$ cat config.mk
export PLATFORM = asap7
export DESIGN_NAME = mem_port_arbiter
export DESIGN_NICKNAME = d
export VERILOG_FILES = /design/src/rtl/mem_port_arbiter.sv
export SDC_FILE = /design/constraint.sdc
export NUM_CORES = 1
export LEC_CHECK = 0
export BUFFER_PORTS_ARGS = -buffer_cell BUFx2_ASAP7_75t_R
export CAP_MARGIN = 10
export CORE_MARGIN = 1
export CORE_UTILIZATION = 48
export CORNER = TC
export CTS_CLUSTER_DIAMETER = 20
export CTS_CLUSTER_SIZE = 24
export DETAILED_ROUTE_END_ITERATION = 8
export PLACE_DENSITY = 0.91
export SYNTH_ARGS = -nofsm -noshare
export SYNTH_HDL_FRONTEND = slang
export SYNTH_SLANG_ARGS = --single-unit
export TNS_END_PERCENT = 10
$ cat constraint.sdc
# times in ps, capacitances in fF
create_clock -name clk -period 365 [get_ports clk]
set_input_delay 0 -clock clk [delete_from_list [all_inputs] [get_ports clk]]
set_output_delay 0 -clock clk [all_outputs]
set_load 2 [all_outputs]
$ cat src/rtl/mem_port_arbiter.sv
// Shares one single-port synchronous memory between instruction fetch and data access.
// Optional anti-starvation guard for fetch enabled by defining ARB_STARVE_GUARD_EN.
module mem_port_arbiter #(
    parameter int ADDR_W     = 32,
    parameter int DATA_W     = 32,
    parameter int MEM_LAT    = 1,
    parameter int STARVE_MAX = 4
) (
    input  logic                clk,
    input  logic                rst_n,
    input  logic                if_req,
    input  logic [ADDR_W-1:0]   if_addr,
    output logic [DATA_W-1:0]   if_rdata,
    output logic                if_valid,
    input  logic                d_req,
    input  logic                d_we,
    input  logic [ADDR_W-1:0]   d_addr,
    input  logic [DATA_W-1:0]   d_wdata,
    input  logic [DATA_W/8-1:0] d_wstrb,
    output logic [DATA_W-1:0]   d_rdata,
    output logic                d_valid,
    output logic                m_en,
    output logic                m_we,
    output logic [ADDR_W-1:0]   m_addr,
    output logic [DATA_W-1:0]   m_wdata,
    output logic [DATA_W/8-1:0] m_wstrb,
    input  logic [DATA_W-1:0]   m_rdata,
    output logic                stall_if,
    output logic                stall_mem
);

    localparam int STRB_W = DATA_W / 8;
    localparam int LAT_W  = (MEM_LAT > 1) ? $clog2(MEM_LAT) : 1;

    typedef enum logic [1:0] {
        S_IDLE   = 2'd0,
        S_ACCESS = 2'd1,
        S_WAIT   = 2'd2
    } state_t;

    state_t              r_state;
    state_t              w_next;
    logic                r_owner_d;
    logic [LAT_W-1:0]    r_lat_cnt;
    logic                r_if_kill;
    logic                r_m_en;
    logic                r_m_we;
    logic [ADDR_W-1:0]   r_m_addr;
    logic [DATA_W-1:0]   r_m_wdata;
    logic [STRB_W-1:0]   r_m_wstrb;

    logic                w_force_if;
    logic                w_grant_d;
    logic                w_grant_if;
    logic                w_done;

    always_comb begin
        w_grant_d  = 1'b0;
        w_grant_if = 1'b0;
        if (r_state == S_IDLE) begin
            w_grant_d  = d_req && !w_force_if;
            w_grant_if = if_req && !w_grant_d;
        end
    end

    // A store completes in its issue cycle; reads complete when the latency count expires.
    always_comb begin
        w_done = 1'b0;
        if (r_state == S_ACCESS && r_m_we)
            w_done = 1'b1;
        else if (r_state == S_WAIT && r_lat_cnt == '0)
            w_done = 1'b1;
    end

`ifdef ARB_STARVE_GUARD_EN
    localparam int SW = $clog2(STARVE_MAX + 1);

    logic [SW-1:0] r_starve;

    assign w_force_if = (r_starve == SW'(STARVE_MAX)) && d_req && if_req;

    always_ff @(posedge clk or negedge rst_n) begin
        if (!rst_n) begin
            r_starve <= '0;
        end else if (w_grant_if || (r_state == S_IDLE && !if_req)) begin
            r_starve <= '0;
        end else if (w_grant_d && if_req && r_starve != SW'(STARVE_MAX)) begin
            r_starve <= r_starve + 1'b1;
        end
    end
`else
    assign w_force_if = 1'b0;
`endif

    always_ff @(posedge clk or negedge rst_n) begin
        if (!rst_n)
            r_state <= S_IDLE;
        else
            r_state <= w_next;
    end

    always_comb begin
        w_next = r_state;
        case (r_state)
            S_IDLE: begin
                if (w_grant_d || w_grant_if)
                    w_next = S_ACCESS;
            end
            S_ACCESS: begin
                w_next = r_m_we ? S_IDLE : S_WAIT;
            end
            S_WAIT: begin
                if (r_lat_cnt == '0)
                    w_next = S_IDLE;
            end
            default: w_next = S_IDLE;
        endcase
    end

    always_comb begin
        if_valid = w_done && !r_owner_d && if_req && !r_if_kill;
        d_valid  = w_done && r_owner_d;
    end

    always_ff @(posedge clk or negedge rst_n) begin
        if (!rst_n) begin
            r_lat_cnt <= '0;
        end else if (r_state == S_ACCESS) begin
            r_lat_cnt <= LAT_W'(MEM_LAT - 1);
        end else if (r_state == S_WAIT && r_lat_cnt != '0) begin
            r_lat_cnt <= r_lat_cnt - 1'b1;
        end
    end

    // Memory port registers are loaded only on a grant so they stay stable through the access.
    always_ff @(posedge clk or negedge rst_n) begin
        if (!rst_n) begin
            r_m_en    <= 1'b0;
            r_m_we    <= 1'b0;
            r_owner_d <= 1'b0;
            r_m_addr  <= '0;
            r_m_wdata <= '0;
            r_m_wstrb <= '0;
        end else begin
            r_m_en <= w_grant_d || w_grant_if;
            if (w_grant_d) begin
                r_owner_d <= 1'b1;
                r_m_we    <= d_we;
                r_m_addr  <= d_addr;
                r_m_wdata <= d_wdata;
                r_m_wstrb <= d_we ? d_wstrb : '0;
            end else if (w_grant_if) begin
                r_owner_d <= 1'b0;
                r_m_we    <= 1'b0;
                r_m_addr  <= if_addr;
                r_m_wdata <= '0;
                r_m_wstrb <= '0;
            end
        end
    end

    // Once a fetch is withdrawn its data is stale even if the request is raised again.
    always_ff @(posedge clk or negedge rst_n) begin
        if (!rst_n) begin
            r_if_kill <= 1'b0;
        end else if (w_grant_d || w_grant_if) begin
            r_if_kill <= 1'b0;
        end else if (r_state != S_IDLE && !r_owner_d && !if_req) begin
            r_if_kill <= 1'b1;
        end
    end

    assign m_en      = r_m_en;
    assign m_we      = r_m_we;
    assign m_addr    = r_m_addr;
    assign m_wdata   = r_m_wdata;
    assign m_wstrb   = r_m_wstrb;
    assign if_rdata  = m_rdata;
    assign d_rdata   = m_rdata;
    assign stall_if  = if_req && !if_valid;
    assign stall_mem = d_req && !d_valid;

endmodule

$ cat asap7_excerpts/config.mk
# Excerpt of asap7/config.mk
# A value set with ?= is a default, which the design's own settings replace.
export DONT_USE_CELLS          = *x1p*_ASAP7* *xp*_ASAP7*
export DONT_USE_CELLS          += SDF* ICG*
export PLACE_DENSITY ?= 0.60
export MIN_ROUTING_LAYER       ?= M2
export MIN_CLK_ROUTING_LAYER   ?= M4
export MAX_ROUTING_LAYER       ?= M7
$ cat asap7_excerpts/tech.lef
# Excerpt of asap7/lef/asap7_tech_1x_201209.lef
LAYER M1
  TYPE ROUTING ;
  DIRECTION VERTICAL ;
  PITCH 0.036 ;
  WIDTH 0.018 ;
END M1
LAYER M2
  TYPE ROUTING ;
  DIRECTION HORIZONTAL ;
  WIDTH 0.018 ;
  PITCH 0.045 0.036 ;
END M2
LAYER M3
  TYPE ROUTING ;
  DIRECTION VERTICAL ;
  PITCH 0.036 ;
  WIDTH 0.018 ;
END M3
LAYER M4
  TYPE ROUTING ;
  DIRECTION HORIZONTAL ;
  PITCH 0.048 ;
  WIDTH 0.024 ;
END M4
LAYER M5
  TYPE ROUTING ;
  DIRECTION VERTICAL ;
  PITCH 0.048 ;
  WIDTH 0.024 ;
END M5
LAYER M6
  TYPE ROUTING ;
  DIRECTION HORIZONTAL ;
  PITCH 0.064 ;
  WIDTH 0.032 ;
END M6
LAYER M7
  TYPE ROUTING ;
  DIRECTION VERTICAL ;
  PITCH 0.064 ;
  WIDTH 0.032 ;
  TYPE ROUTING ;
  DIRECTION VERTICAL ;
END M7
# Excerpt of asap7/lef/asap7sc7p5t_28_R_1x_220121a.lef
SITE asap7sc7p5t
  CLASS CORE ;
  SIZE 0.054 BY 0.270 ;
END asap7sc7p5t
$ cat asap7_excerpts/setRC.tcl
# Excerpt of asap7/setRC.tcl
# kohm/um and fF/um, for estimates until the routed wires are extracted.
set_layer_rc -layer M2 -resistance 4.62311E-02 -capacitance 1.84542E-01
set_layer_rc -layer M3 -resistance 3.63251E-02 -capacitance 1.53955E-01
set_layer_rc -layer M4 -resistance 2.03083E-02 -capacitance 1.89434E-01
set_layer_rc -layer M5 -resistance 1.93005E-02 -capacitance 1.71593E-01
set_layer_rc -layer M6 -resistance 1.18619E-02 -capacitance 1.76146E-01
set_layer_rc -layer M7 -resistance 1.25311E-02 -capacitance 1.47030E-01
set_wire_rc -signal -resistance 3.23151E-02 -capacitance 1.73323E-01
set_wire_rc -clock -resistance 5.13971E-02 -capacitance 1.44549E-01
$ cat asap7_excerpts/cells.lib
/* Parts of the Liberty data used for synthesis and timing (excerpt, values as in the source).
   Cells: for some kinds of gate, the type with the most instances after synthesis (run 1). It also
   covers part of the worst setup path after layout (run 1). Delay tables are given for some arcs of
   that path. Where several tables fit an arc's edges, the slowest sets its delay; tables that set
   no delay on this path are left out. Further tables are examples, with their first few index
   points only. Units and nominal conditions, the same in each file, are given once. Everything else
   is left out. */
/* asap7/lib/NLDM/asap7sc7p5t_AO_RVT_TT_nldm_211120.lib.gz */
library (asap7sc7p5t_AO_RVT_TT_nldm_211120) {
  delay_model : table_lookup;
  capacitive_load_unit (1,ff);
  leakage_power_unit : "1pW";
  time_unit : "1ps";
  voltage_unit : "1V";
  nom_temperature : 25;
  nom_voltage : 0.7;
  operating_conditions (PVT_0P7V_25C) {
    process : 1;
    temperature : 25;
    voltage : 0.7;
  }
  lu_table_template (delay_template_7x7_x1) {
    variable_1 : input_net_transition;
    variable_2 : total_output_net_capacitance;
  }
  cell (AO21x1_ASAP7_75t_R) {
    area : 0.08748;
    pin (Y) {
      direction : output;
      function : "(A1 * A2) + (B)";
      timing () {
        related_pin : "B";
        timing_sense : positive_unate;
        timing_type : combinational;
        when : "(!A1 * A2)";
        cell_rise (delay_template_7x7_x1) {
          index_1 ("5, 10, 20, 40, 80, 160, 320");
          index_2 ("0.72, 1.44, 2.88, 5.76, 11.52, 23.04, 46.08");
          values ( \
            "13.7514, 16.8361, 22.6744, 34.1131, 56.8478, 102.229, 192.947", \
            "15.5146, 18.6053, 24.4576, 35.9069, 58.6537, 104.035, 194.757", \
            "18.483, 21.5831, 27.4473, 38.9215, 61.6826, 107.088, 197.803", \
            "22.6296, 25.7789, 31.7062, 43.225, 65.9805, 111.4, 202.116", \
            "28.2606, 31.4882, 37.377, 48.9099, 71.7842, 117.224, 207.939", \
            "35.554, 38.9825, 44.9759, 56.4801, 79.2972, 124.937, 215.767", \
            "44.4972, 48.3504, 54.6345, 66.1689, 88.9844, 134.457, 225.524" \
          );
        }
      }
    }
    pin (A1) {
      direction : input;
      capacitance : 0.556025;
    }
    pin (A2) {
      direction : input;
      capacitance : 0.57002;
    }
    pin (B) {
      direction : input;
      capacitance : 0.570737;
    }
  }
  cell (AO32x1_ASAP7_75t_R) {
    area : 0.11664;
    leakage_power () {
      value : 118.948;
    }
    pin (Y) {
      direction : output;
      function : "(A1 * A2 * A3) + (B1 * B2)";
    }
    pin (A1) {
      direction : input;
      capacitance : 0.502399;
    }
    pin (A2) {
      direction : input;
      capacitance : 0.416872;
    }
    pin (A3) {
      direction : input;
      capacitance : 0.465327;
    }
    pin (B1) {
      direction : input;
      capacitance : 0.443051;
    }
    pin (B2) {
      direction : input;
      capacitance : 0.401133;
    }
  }
}
/* asap7/lib/NLDM/asap7sc7p5t_INVBUF_RVT_TT_nldm_220122.lib.gz */
library (asap7sc7p5t_INVBUF_RVT_TT_nldm_211120) {
  lu_table_template (delay_template_7x7_x1) {
    variable_1 : input_net_transition;
    variable_2 : total_output_net_capacitance;
  }
  cell (BUFx2_ASAP7_75t_R) {
    area : 0.0729;
    leakage_power () {
      value : 136.426;
    }
    pin (Y) {
      direction : output;
      function : "A";
      timing () {
        related_pin : "A";
        timing_sense : positive_unate;
        timing_type : combinational;
        cell_rise (delay_template_7x7_x1) {
          index_1 ("5, 10, 20, 40, 80, 160, 320");
          index_2 ("1.44, 2.88, 5.76, 11.52, 23.04, 46.08, 92.16");
          values ( \
            "17.1391, 20.4947, 26.5415, 38.1179, 60.9729, 106.576, 197.685", \
            "18.9382, 22.2233, 28.3809, 39.8884, 62.7182, 108.327, 199.436", \
            "22.2077, 25.515, 31.5351, 43.0399, 65.9169, 111.526, 202.637", \
            "27.6291, 31.04, 37.1229, 48.6769, 71.4952, 117.088, 208.215", \
            "34.9755, 38.488, 44.615, 56.2311, 79.1033, 124.755, 215.846", \
            "44.65, 48.4698, 54.6971, 66.3408, 89.2373, 135.164, 226.117", \
            "56.8816, 61.3067, 67.9985, 79.7046, 102.412, 148.057, 239.265" \
          );
        }
      }
    }
    pin (A) {
      direction : input;
      capacitance : 0.534279;
    }
  }
  cell (INVx1_ASAP7_75t_R) {
    area : 0.04374;
    leakage_power () {
      value : 51.1588;
    }
    pin (Y) {
      direction : output;
      function : "!A";
    }
    pin (A) {
      direction : input;
      capacitance : 0.619928;
    }
  }
}
/* asap7/lib/NLDM/asap7sc7p5t_OA_RVT_TT_nldm_211120.lib.gz */
library (asap7sc7p5t_OA_RVT_TT_nldm_211120) {
  lu_table_template (delay_template_7x7_x1) {
    variable_1 : input_net_transition;
    variable_2 : total_output_net_capacitance;
  }
  cell (OAI21x1_ASAP7_75t_R) {
    area : 0.11664;
    pin (Y) {
      direction : output;
      function : "(!A1 * !A2) + (!B)";
      timing () {
        related_pin : "B";
        timing_sense : negative_unate;
        timing_type : combinational;
        when : "(!A1 * A2)";
        cell_rise (delay_template_7x7_x1) {
          index_1 ("5, 10, 20, 40, 80, 160, 320");
          index_2 ("0.72, 1.44, 2.88, 5.76, 11.52, 23.04, 46.08");
          values ( \
            "5.88369, 7.38164, 10.3578, 16.1743, 27.6714, 50.6539, 96.2304", \
            "7.60253, 9.22537, 12.1412, 17.976, 29.5605, 52.441, 97.9558", \
            "10.0604, 12.2765, 15.8883, 21.7398, 33.3176, 56.1454, 101.611", \
            "13.3827, 16.5399, 21.5145, 29.0774, 40.9278, 63.4128, 109.339", \
            "17.9001, 22.2885, 29.1687, 39.7426, 55.1024, 79.0053, 123.973", \
            "23.9921, 30.0369, 39.4875, 54.3169, 75.889, 107.361, 154.853", \
            "32.6278, 40.5544, 53.4187, 73.6242, 103.975, 147.918, 211.22" \
          );
        }
      }
    }
    pin (A1) {
      direction : input;
      capacitance : 1.1124;
    }
    pin (A2) {
      direction : input;
      capacitance : 0.952497;
    }
    pin (B) {
      direction : input;
      capacitance : 1.25069;
    }
  }
}
/* asap7/lib/NLDM/asap7sc7p5t_SEQ_RVT_TT_nldm_220123.lib */
library (asap7sc7p5t_SEQ_RVT_TT_nldm_220123) {
  power_lut_template (passive_power_template_7x1) {
    variable_1 : input_transition_time;
  }
  cell (DFFASRHQNx1_ASAP7_75t_R) {
    area : 0.37908;
    leakage_power () {
      value : 288.555;
    }
    pin (QN) {
      direction : output;
      function : "IQN";
    }
    pin (CLK) {
      direction : input;
      capacitance : 0.462899;
      internal_power () {
        when : "(!D * !RESETN * !SETN * !QN)";
        rise_power (passive_power_template_7x1) {
          index_1 ("5, 10, 20");
          values ( \
            "0.267014, 0.264108, 0.259228" \
          );
        }
      }
    }
    pin (D) {
      direction : input;
      capacitance : 0.561679;
    }
    pin (RESETN) {
      direction : input;
      capacitance : 0.73979;
    }
    pin (SETN) {
      direction : input;
      capacitance : 1.07945;
    }
    ff (IQN,IQNN) {
      clear : "!SETN";
      clocked_on : "CLK";
      next_state : "!D";
      preset : "!RESETN";
    }
  }
}
/* asap7/lib/NLDM/asap7sc7p5t_SIMPLE_RVT_TT_nldm_211120.lib.gz */
library (asap7sc7p5t_SIMPLE_RVT_TT_nldm_211120) {
  cell (AND2x2_ASAP7_75t_R) {
    area : 0.08748;
    leakage_power () {
      value : 149.786;
    }
    pin (Y) {
      direction : output;
      function : "(A * B)";
    }
    pin (A) {
      direction : input;
      capacitance : 0.483326;
    }
    pin (B) {
      direction : input;
      capacitance : 0.526322;
    }
  }
}
Yosys cells after proc, flatten, opt, wreduce, memory -nomap -nowiden
Index checks and enable logic that the tools add are counted.
- add/subtract/negate cells: 1
- multiply operators: 0
- div/mod/pow operators: 0
- $lt $le $gt $ge: 0
- equal/unequal tests: 4
- shift operators: 0
- muxes and demuxes: 22
- bitwise gates (word level): 1
- reductions and logical operators: 25
- operators by type and width (cell ; count):
    $mux 32 ; 4
    $logic_and 1x1->1 ; 12
    $mux 4 ; 3
    $mux 1 ; 11
    $reduce_bool 2->1 ; 4
    $logic_not 1->1 ; 6
    $mux 2 ; 3
    $pmux 2 s3 ; 1
    $eq 2x1->1 const B ; 1
    $eq 2x2->1 const B ; 1
    $logic_not 2->1 ; 1
    $ne 2x1->1 const B ; 1
    $ne 2x2->1 const B ; 1
    $reduce_and 2->1 ; 1
    $logic_or 1x1->1 ; 1
    $not 1->1 ; 1
    $sub 1x1->1 const B ; 1
- bits in registers: 75
- bits in latches: 0
- RAM bits: 0
- ROM bits: 0
- input bits: 137
- output and inout port bits: 138
- logic and storage cells: 62
- memories: 0

Depth between registers and ports, before layout
Gate-level depths: netlist (run 1).
- depth after elaboration: 9
- mapped depth: 6

Worst setup path before layout (run 1)
Ideal clock, no wire load.
- path type: reg2reg
- start: register r_state[1]
- end: register r_m_addr[22] (netlist: m_addr[22])
- setup time: 18.8 ps
- arrival: 211.4 ps
- required time: 346.2 ps
- setup slack: 134.8 ps
- stages on the path, launching flop included: 7
- path buffers: 2
- path through: DFFASRHQNx1 > AND2x4 > BUFx6f > NAND2x2 > BUFx3 > AND2x2 > OA22x2
- cells in the longest elaborated chain, start to end: 3
- ends and longest elaborated chain (element ; line ; source):
    start, declared ; 41 ; state_t r_state;
    start signal, assigned ; 99 ; r_state <= w_next;
    $logic_not 2->1 * ; 60 ; if (r_state == S_IDLE) begin
    $mux 1 ; 60 ;
    $mux 32 / $reduce_bool 2->1 (equally long branches) ; n/a ;
    end signal, assigned ; 149 ; r_m_addr <= d_addr;
    end signal, assigned ; 155 ; r_m_addr <= if_addr;
    end, declared ; 48 ; logic [ADDR_W-1:0] r_m_addr;
Mark *: on every way between the ends. The rest lies on a longest branch, timed or not.
A chain may end at the register's enable or synchronous reset.

Final worst setup path (run 1)
- start: register r_state[1]
- end: register r_m_addr[14] (netlist: m_addr[14])
The elaborated chain is that of the path after synthesis.

The excerpt's cells in the synthesized netlist (run 1)
- instances and area (library cell ; count ; area (µm²)):
    INVx1 ; 76 ; 3.324
    DFFASRHQNx1 ; 75 ; 28.431
    BUFx2 ; 74 ; 5.395
    AO32x1 ; 37 ; 4.316
    AND2x2 ; 33 ; 2.887
    AO21x1 ; 33 ; 2.887
    OAI21x1 ; 1 ; 0.117
    other types (15) ; 67 ; 8.077
    all cells ; 396 ; 55.433

Worst setup path after layout (run 1), arc by arc
Loads are pin plus wire capacitance. Wire resistance can move a delay away from a plain table lookup.
- path type: reg2reg
- launch clock arrival: 63.4 ps
- arc by arc (library cell ; timing arc ; edges ; wire delay to the input (ps) ; input transition (ps) ; load capacitance (fF) ; arc delay (ps) ; arrival at the output (ps)):
    DFFASRHQNx1 ; CLK->QN ; rise->fall ; 0.0 ; 26.6 ; 4.74 ; 82.7 ; 146.1
    AND2x4 ; A->Y ; fall->fall ; 0.2 ; 52.9 ; 27.63 ; 54.5 ; 200.8
    OAI21x1 ; B->Y ; fall->rise ; 0.9 ; 56.6 ; 1.91 ; 20.8 ; 222.5
    BUFx3 ; A->Y ; rise->rise ; 0.1 ; 33.9 ; 47.79 ; 73.1 ; 295.7
    AO21x1 ; B->Y ; rise->rise ; 30.1 ; 182.6 ; 1.10 ; 38.6 ; 364.4
    OA22x2 ; B2->Y ; rise->rise ; 0.2 ; 16.4 ; 0.93 ; 23.3 ; 387.9
    BUFx2 ; A->Y ; rise->rise ; 0.1 ; 13.5 ; 0.75 ; 18.5 ; 406.5
- arrival: 406.5 ps
- required time: 411.7 ps
- setup slack: 5.1 ps

==> results of run 1 <==
## worst max-delay path: cells and delay by family, from the launching register on
family / cells / cell delay (ps)
AO/OA/AOI/OAI: 3 / 83
buffers and inverters: 2 / 92
flip-flops: 1 / 83
AND/OR/NAND/NOR: 1 / 54
## cells in the final DEF (no fill, tap or decap), drive strengths merged, types with 2 or more instances in the layout
| cell | n |
|---|---|
| BUF | 436 |
| INV | 83 |
| DFFASRHQN | 75 |
| TIEHI | 75 |
| AO32 | 37 |
| AND2 | 34 |
| AO21 | 33 |
| OA22 | 32 |
| NAND2 | 5 |
| OR3 | 4 |
| AND3 | 2 |
| AOI21 | 2 |
| NOR2 | 2 |
## metal layers
| metal | up-vias | part of all wire, % | global-route usage [%] |
|---|---|---|---|
| M2 | 2895 | 27 | 22.42 |
| M3 | 629 | 52 | 24.50 |
| M6 | 0 | 0.17 | 0.7288 |
| M7 | - | 0 | 0 |
| M4 | 165 | 15 | 5.319 |
| M1 | 2013 | - | - |
| M5 | 30 | 6.0 | 4.991 |
## logic make-up (layout without fill, tap and decap cells)
group                  count (synthesis)  count (layout)  share of synthesized area [%]
buffers and inverters                166             519                          18.52
other                                  1              75                        0.07891
AOI/OAI and AO/OA                    107             107                          22.49
and+or+nand+nor                       47              47                          7.628
DFF                                   75              75                          51.29
## final timing paths
kind | start | to | slack (ps) | cells after the start
hold reg to reg | r_if_kill | r_if_kill | 56 | 1
hold / removal | m_rdata[13] | if_rdata[13] | 0.06 | 0
max in group asynchronous | rst_n | m_addr[2] | 301 | 3
setup / recovery | r_state[1] | m_addr[14] | 5 | 6
min in group asynchronous | rst_n | m_wdata[10] | 1 | 3
setup reg to reg | r_state[1] | m_addr[14] | 5 | 6
## where the power goes
part | total, W | switching (W) | internal [W]
clock network | 0.000148 | 0.0000933 | 0.0000548
logic | 0.000869 | 0.000419 | 0.000451
registers | 0.000461 | 0.0000474 | 0.000414
total | 0.00148 | 0.000559 | 0.000919
## area by class of cell
| cell class | instances | area, um2 |
|---|---|---|
| Clock buffer | 10 | 0.9914 |
| Clock inverter | 6 | 0.4957 |
| Fill cell | 424 | 25.92 |
| Inverter | 77 | 3.383 |
| Multi-Input combinational cell | 154 | 16.69 |
| Sequential cell | 75 | 28.43 |
| Tap cell | 78 | 2.274 |
| Tie cell | 75 | 3.281 |
| Timing Repair Buffer | 426 | 31.11 |
## registers in the layout (all words and copies together), names as in the netlist
signal	count
m_addr	32
r_lat_cnt	1
m_wdata	32
r_if_kill	1
m_wstrb	4
m_en	1
r_state	2
m_we	1
r_owner_d	1
## synthesized netlist by cell type
| cell | number |
|---|---|
| NOR2x1 | 2 |
| OA21x2 | 1 |
| BUFx3 | 11 |
| BUFx6f | 2 |
| DFFASRHQNx1 | 75 |
| OR3x1 | 4 |
| AND3x1 | 2 |
| OAI22x1 | 1 |
| INVx1 | 76 |
| NAND2x2 | 1 |
| INVx2 | 1 |
| BUFx2 | 74 |
| TIEHIx1 | 1 |
| AO21x1 | 33 |
| OA22x2 | 32 |
| AND2x2 | 33 |
| OAI21x1 | 1 |
| AND2x4 | 1 |
| BUFx4f | 2 |
| NAND2x1 | 4 |
| AO32x1 | 37 |
| AOI21x1 | 2 |
## stage by stage
step	instance area, um2	util (%)	setup WS (ps)
after CTS	78.50	69.72	28.48
after global placement	67.39	59.86	55.06
final	86.66	76.97	5.139
after global routing	86.66	76.97	0.5657
after floorplan	58.67	-	134.8
after detailed placement	67.39	59.86	49.55
==> results.json, run 1 <==
{
  "yosysSeqAreaShare_pct": 51.29,
  "crit_fanout": 70,
  "routedWlPerCell_um": 1.997,
  "cts_htree_levels": 3,
  "avgSynthCellArea_um2": 0.1400,
  "syn_inst": 396,
  "tns_ps": 0,
  "p_leak_nw": 59.60,
  "num_rows": 39,
  "synth_area_leader_cell": "DFFASRHQNx1",
  "peakVddDrop_v": 0.009651,
  "hold_path.class": "primary input to output port",
  "fin_crit_sh_pct": 98.59,
  "max-cap-violations": 0,
  "critPathKind": "flop to flop",
  "rsz0062_at_grt": "no",
  "required_ps": 412,
  "wirelength_um": 1799,
  "area_growth_pct": 56.34,
  "crit_slowest_cell": "DFFASRHQNx1",
  "dieArea_um2": 162.5,
  "dp_hpwl_um": 957.6,
  "synth_top_area_share_pct": 51.29,
  "dr.pass1.iters": 4,
  "finalNonFillerCells": 901,
  "holdBufCountCts": 132,
  "routabilityCongestion": 0.5756,
  "grt_overflow": 0,
  "ys_warn_count": 1,
  "cts_root_buf": "BUFx4",
  "clk_pin_slew_ps": 27,
  "setup_violations": 0,
  "io_pins": 275,
  "ys_top_cells_by_area": "DFFASRHQNx1 51%, BUFx2 9.7%, OA22x2 8.4%",
  "cts_tree": "built",
  "core_area_um2": 112.6,
  "drv_slew": 0,
  "slowest_delay_ps": 83,
  "cts_setup_buffers": 0,
  "syn_area_um2": 55.43,
  "ys_ff_latch": 75,
  "dp_cells": 641,
  "fmaxAchievable_ghz": 2.779,
  "nNetsFinal": 955,
  "ant_nets": 0,
  "power.density_nw_per_um2": 17060,
  "cts_buffer_depth": 2,
  "die_x_um": 12.75,
  "power_w": 0.001478,
  "insertion_delay_ps": 63,
  "post_cts_resized": 0,
  "outcome": "completed",
  "antenna_cells": 0,
  "via_count": 5732,
  "cts_buffers": 9,
  "drc_errors": 0,
  "crit_path_end_kind": "flop",
  "vias_per_cell": 6.362,
  "track_usage_pct": 11.71,
  "arrival_ps": 407,
  "timing.hold.ws_ps": 0.06122,
  "grt_max_degree": 76,
  "layout_min_cycle_time_ps": 359.9,
  "dr_wl_m3_um": 932,
  "relSlewSlack_pct": 23.18,
  "drtIter0Drc": 135,
  "m2_length_um": 477,
  "ys_types": 22,
  "drive_gt1_share_pct": 62.09,
  "tightest_slew_ps": 245.8,
  "grt_pass1_wl_um": 2484,
  "skew_ps": 4.109,
  "crit_chain": "AND2x4, OAI21x1, BUFx3, AO21x1, OA22x2, BUFx2",
  "numPortBuffers": 178,
  "grt_pass1_vias": 5145,
  "wl_m4_um": 277,
  "clock_sinks": 75,
  "hold_violations": 0,
  "critPathLaunchType": "flop",
  "initial_utilization_pct": 49.24,
  "die_h_um": 12.75
}
(Power assumes the default switching activity.)
==> inputs of run 2 (changes only) <==
BUFFER_PORTS_ARGS = -buffer_cell BUFx3_ASAP7_75t_R   (was -buffer_cell BUFx2_ASAP7_75t_R)
CORE_MARGIN = 3   (was 1)
GPL_TIMING_DRIVEN = 0   (was not set)
==> run 2 against run 1 <==
Against the previous run:
- via count increased by 22%
- setup slack improved by 71 ps
- power increased by 16%
- combinational power increased by 22%
- global-route usage decreased by 0.81 points
- count of clock-buffer cells in the layout increased by 4
- critical path type unchanged
- critical endpoint is now m_addr[28]
- largest power group unchanged
==> results.json, run 2 (synthesis gave the netlist of run 1 again) <==
{
  "outcome": "completed",
  "combinationalPowerShare_pct": 61.8,
  "dr_wl_m3_um": 1391,
  "cts_buffer_depth": 2,
  "arrival_ps": 336,
  "routedWlPerCell_um": 2.984,
  "grt_overflow": 0,
  "clk_pin_slew_ps": 25,
  "crit_family": "flip-flops",
  "io_pins": 275,
  "ant_nets": 0,
  "power_switching_w": 0.0006489,
  "insertion_delay_ps": 64,
  "fin_crit_sh_pct": 79.04,
  "nNetsFinal": 1106,
  "numPortBuffers": 241,
  "via_count": 6966,
  "tns_ps": 0,
  "crit_slowest_cell": "DFFASRHQNx1",
  "dp_hpwl_um": 1838,
  "path_depth": 7,
  "power.density_nw_per_um2": 16820,
  "cts_tree": "built",
  "cts_setup_buffers": 0,
  "relSlewSlack_pct": 35.03,
  "num_rows": 38,
  "crit_path_end_kind": "flop",
  "switching_share_pct": 37.85,
  "hold_path.class": "primary input to async pin",
  "clock_sinks": 75,
  "dieArea_um2": 280.4,
  "cts_root_buf": "BUFx4",
  "critPathLaunchType": "flop",
  "setup_ws_ps": 76.49,
  "multi_input_area_um2": 16.69,
  "drc_errors": 0,
  "p_leak_nw": 80.19,
  "antenna_cells": 0,
  "initial_utilization_pct": 50.53,
  "cts_buffers": 9,
  "max-cap-violations": 0,
  "routabilityCongestion": 0.5471,
  "vias_per_cell": 6.634,
  "post-route-util_pct": 92.92,
  "track_usage_pct": 10.90,
  "final_cell_area_um2": 101.9,
  "slowest_delay_ps": 86,
  "path_buf_inv": 3,
  "seqPwrFrac_pct": 27.3,
  "fmaxAchievable_ghz": 3.466,
  "die_h_um": 16.75,
  "required_ps": 413,
  "crit_chain": "AND2x4, BUFx6f, NAND2x2, BUFx3, AND2x2, OA22x2, BUFx2",
  "reg2regPathDepth": 7,
  "fillCellCount": 299,
  "post_cts_resized": 0,
  "drive_gt1_share_pct": 67.97,
  "area_growth_pct": 83.88,
  "regArea_um2": 28.43,
  "cts_htree_levels": 3,
  "drv_slew": 0,
  "tightest_slew_ps": 207.9,
  "wirelength_um": 3133,
  "hold_violations": 0,
  "layout_commonest_cell": "BUFx2",
  "setup_violations": 0,
  "placed_area_um2": 81.97,
  "crit_fanout": 10,
  "skew_ps": 5.015,
  "core_area_um2": 109.7,
  "pwr-share-clk_pct": 10.9,
  "grt_pass1_vias": 5985,
  "dp_slack_ps": 115.7,
  "grt_max_degree": 76,
  "die_x_um": 16.75,
  "grt_pass1_wl_um": 3779,
  "final_cell_mix": "322 x BUFx2, 252 x BUFx3, 76 x INVx1, 75 x DFFASRHQNx1, 75 x TIEHIx1",
  "m2_length_um": 775,
  "layout_min_cycle_time_ps": 288.5,
  "drtIter0Drc": 182,
  "dr.pass1.iters": 4,
  "cell_internal_pwr_w": 0.001066,
  "rsz0062_at_grt": "no",
  "wl_m4_um": 686,
  "peakVddDrop_v": 0.008426,
  "power_w": 0.001715,
  "critPathKind": "flop to flop"
}
==> run 2: repair_timing <==
action,CTS,global route
hold endpoints to repair,146,111
hold buffers,162,85
endpoints found under the setup margin,0,0
==> run 2: final timing paths <==
kind,from,to,slack (ps)
worst max-delay path,r_state[1],m_addr[28],76
worst min-delay path,rst_n,m_wdata[13],0.2
worst max register to register,r_state[1],m_addr[28],76
worst min register to register,r_if_kill,r_if_kill,59
max in group asynchronous,rst_n,r_lat_cnt,253
min in group clk,d_req,m_wdata[15],5
==> run 2: tightest hold or removal path, cell delays in order <==
cell and delay [ps]:
BUFx2 13, BUFx2 16, BUFx2 16, BUFx3 56
==> run 2: layer usage <==
metal / share of wire (%) / global-route usage, %
M3: 44 / 19.86
M5: 8.9 / 5.994
M7: 0 / 0
M6: 0 / 0
M2: 25 / 18.37
M4: 22 / 10.10
==> run 2: power by group through the flow <==
stage               clock network (W)  registers, W  logic, W
detailed placement                  0      0.000464  0.000822
finish                       0.000187      0.000468   0.00106
global route                 0.000191      0.000471   0.00109
global placement                    0      0.000462  0.000809
floorplan                           0      0.000458  0.000522
CTS                          0.000178      0.000457  0.000952
==> run 2: stage by stage <==
stage          hold slack [ps]  std cells
2_1_floorplan           -21.16        470
3_3_place_gp             26.22        787
3_5_place_dp             26.58        787
4_1_cts                 -23.83        965
5_1_grt                  2.913       1050
6_report                0.1888       1050
==> run 2: final cells by class <==
class,count,share of cell area (%)
Timing Repair Buffer,488,38.35
Sequential cell,75,27.89
Multi-Input combinational cell,154,16.38
Buffer,89,6.752
Inverter,77,3.319
Tie cell,75,3.218
Tap cell,76,2.174
Clock buffer,14,1.774
Clock inverter,2,0.1430
==> inputs of run 3 (changes only) <==
CORE_UTILIZATION = 41   (was 48)
PLACE_DENSITY = 0.83   (was 0.91)
clock period = 248 ps   (was 365 ps; I/O delays follow)
==> run 3 against run 2 <==
Against the previous run:
- the run now ends with setup timing unresolved
- first-iteration DRC count fell by 39%
- wire length decreased by 15%
- cell count grew 2.7%
- cell area increased by 2.5%
- critical path type is now flop to output port
- largest cell class unchanged
- largest power group unchanged
==> results.json, run 3 (synthesis gave the netlist of run 1 again) <==
{
  "outcome": "finished, violations left",
  "violations": "setup timing",
  "reg2regPathDepth": 6,
  "track_usage_pct": 9.132,
  "insertion_delay_ps": 63,
  "drv_slew": 0,
  "die_x_um": 17.63,
  "tightest_slew_ps": 114.1,
  "grt_pass1_wl_um": 3453,
  "layout_min_cycle_time_ps": 262.0,
  "dr.pass1.iters": 4,
  "num_rows": 42,
  "drtIter0Drc": 111,
  "die_h_um": 17.63,
  "timing.rr.end": "m_addr[29]",
  "nNetsFinal": 1126,
  "max-cap-violations": 0,
  "layout_commonest_cell": "BUFx2",
  "crit_path_end_kind": "output port",
  "drive_gt1_share_pct": 68.61,
  "arrival_ps": 262,
  "grt_max_degree": 64,
  "required_ps": 248,
  "setup_violations": 36,
  "critPathLaunchType": "flop",
  "via_count": 6586,
  "crit_fanout": 3,
  "rrSetupSlack_ps": -6,
  "rsz0062_at_grt": "yes",
  "setup_ws_ps": -14.01,
  "dp_hpwl_um": 1784,
  "fin_crit_sh_pct": 105.6,
  "p_leak_nw": 82.91,
  "crit_end": "if_valid",
  "cts_tree": "built",
  "clock_sinks": 75,
  "rr_startpoint": "r_state[0]",
  "drc_errors": 0,
  "grtUsagem3_pct": 16.31,
  "multi_input_area_um2": 16.81,
  "cts_htree_levels": 3,
  "cts_buffer_depth": 2,
  "routedWlPerCell_um": 2.466,
  "grt_overflow": 0,
  "critPathKind": "flop to output port",
  "grt.busiest_layer": "M3",
  "timing.hold.ws_ps": 4.916,
  "fmaxAchievable_ghz": 3.817,
  "hold_path.class": "primary input to flop",
  "dieArea_um2": 310.7,
  "final_cell_mix": "325 x BUFx2, 261 x BUFx3, 76 x INVx1, 75 x DFFASRHQNx1, 75 x TIEHIx1",
  "cts_root_buf": "BUFx4",
  "gr-usage-m4_pct": 8.789,
  "grt_use_m2_pct": 15.06,
  "peakVddDrop_v": 0.009413,
  "crit_start": "r_state[0]",
  "grt_pass1_vias": 5860,
  "fillCellCount": 491,
  "relSlewSlack_pct": 64.36,
  "core_area_um2": 131.0,
  "io_pins": 275,
  "numPortBuffers": 241,
  "ant_nets": 0,
  "initial_utilization_pct": 42.30,
  "routabilityCongestion": 0.5424,
  "regArea_um2": 28.43,
  "vias_per_cell": 6.109,
  "antenna_cells": 0,
  "clk_pin_slew_ps": 25,
  "power.density_nw_per_um2": 22400,
  "area_growth_pct": 88.43,
  "power_w": 0.002340,
  "hold_violations": 0,
  "wirelength_um": 2658,
  "skew_ps": 4.078,
  "cts_buffers": 9
}
run 3: cell types whose count changed in the layout (fill, tap and decap cells not counted), sizes merged:
cell	delta
BUF	+19
INV	+1
run 3: worst min-delay path by stage:
stage | startpoint | endpoint | slack [ps] | cells after the start
floorplan | rst_n | m_addr[0] | -21 | 0
global placement | d_wdata[31] | m_wdata[31] | 26 | 2
detailed placement | d_wdata[31] | m_wdata[31] | 26 | 2
CTS | d_addr[9] | m_addr[9] | -26 | 3
global route | d_req | m_wdata[16] | 2 | 4
finish | d_req | m_wdata[16] | 5 | 4
run 3: timing repair:
item,4_1_cts,5_1_grt
setup endpoints to repair,33,43
gates cloned,0,3
hold buffers,164,89
setup buffers,5,6
pin swaps,2,7
endpoints found under the hold margin,146,56
run 3: cell type report:
type,instances,area share [%]
Clock inverter,3,0.2373
Buffer,89,7.147
Clock buffer,13,1.452
Multi-Input combinational cell,154,16.09
Tie cell,75,3.141
Timing Repair Buffer,508,39.11
Inverter,77,3.252
Tap cell,84,2.345
Sequential cell,75,27.22
run 3: metal layers:
layer,share of wire [%],wire [um]
M2,26,693
M3,43,1131
M4,22,581
M5,9.5,252
M6,0,0
M7,0,0
run 3: critical path: stages, from the launching register on:
cell and delay, ps:
DFFASRHQNx1 70, BUFx3 27, OR3x1 34, NAND2x1 19, AND3x1 27, BUFx3 20
run 3: through the flow:
stage | setup TNS, ps | cells | worst slack (ps) | area [um2] | util [%]
final | -156.1 | 1078 | -14.01 | 104.5 | 79.71
after global routing | -422.3 | 1078 | -22.44 | 104.5 | 79.71
after CTS | -105.8 | 980 | -14.92 | 96.49 | 73.63
after detailed placement | -35.82 | 795 | -2.760 | 82.20 | 62.73
after global placement | -2.403 | 795 | -0.4109 | 82.20 | 62.73
after floorplan | 0 | 470 | 17.79 | 58.67 | -
run 3: power breakdown:
group	switching, W	internal (W)
Combinational	0.000671	0.000758
Sequential	0.0000592	0.000608
Clock	0.000128	0.000115
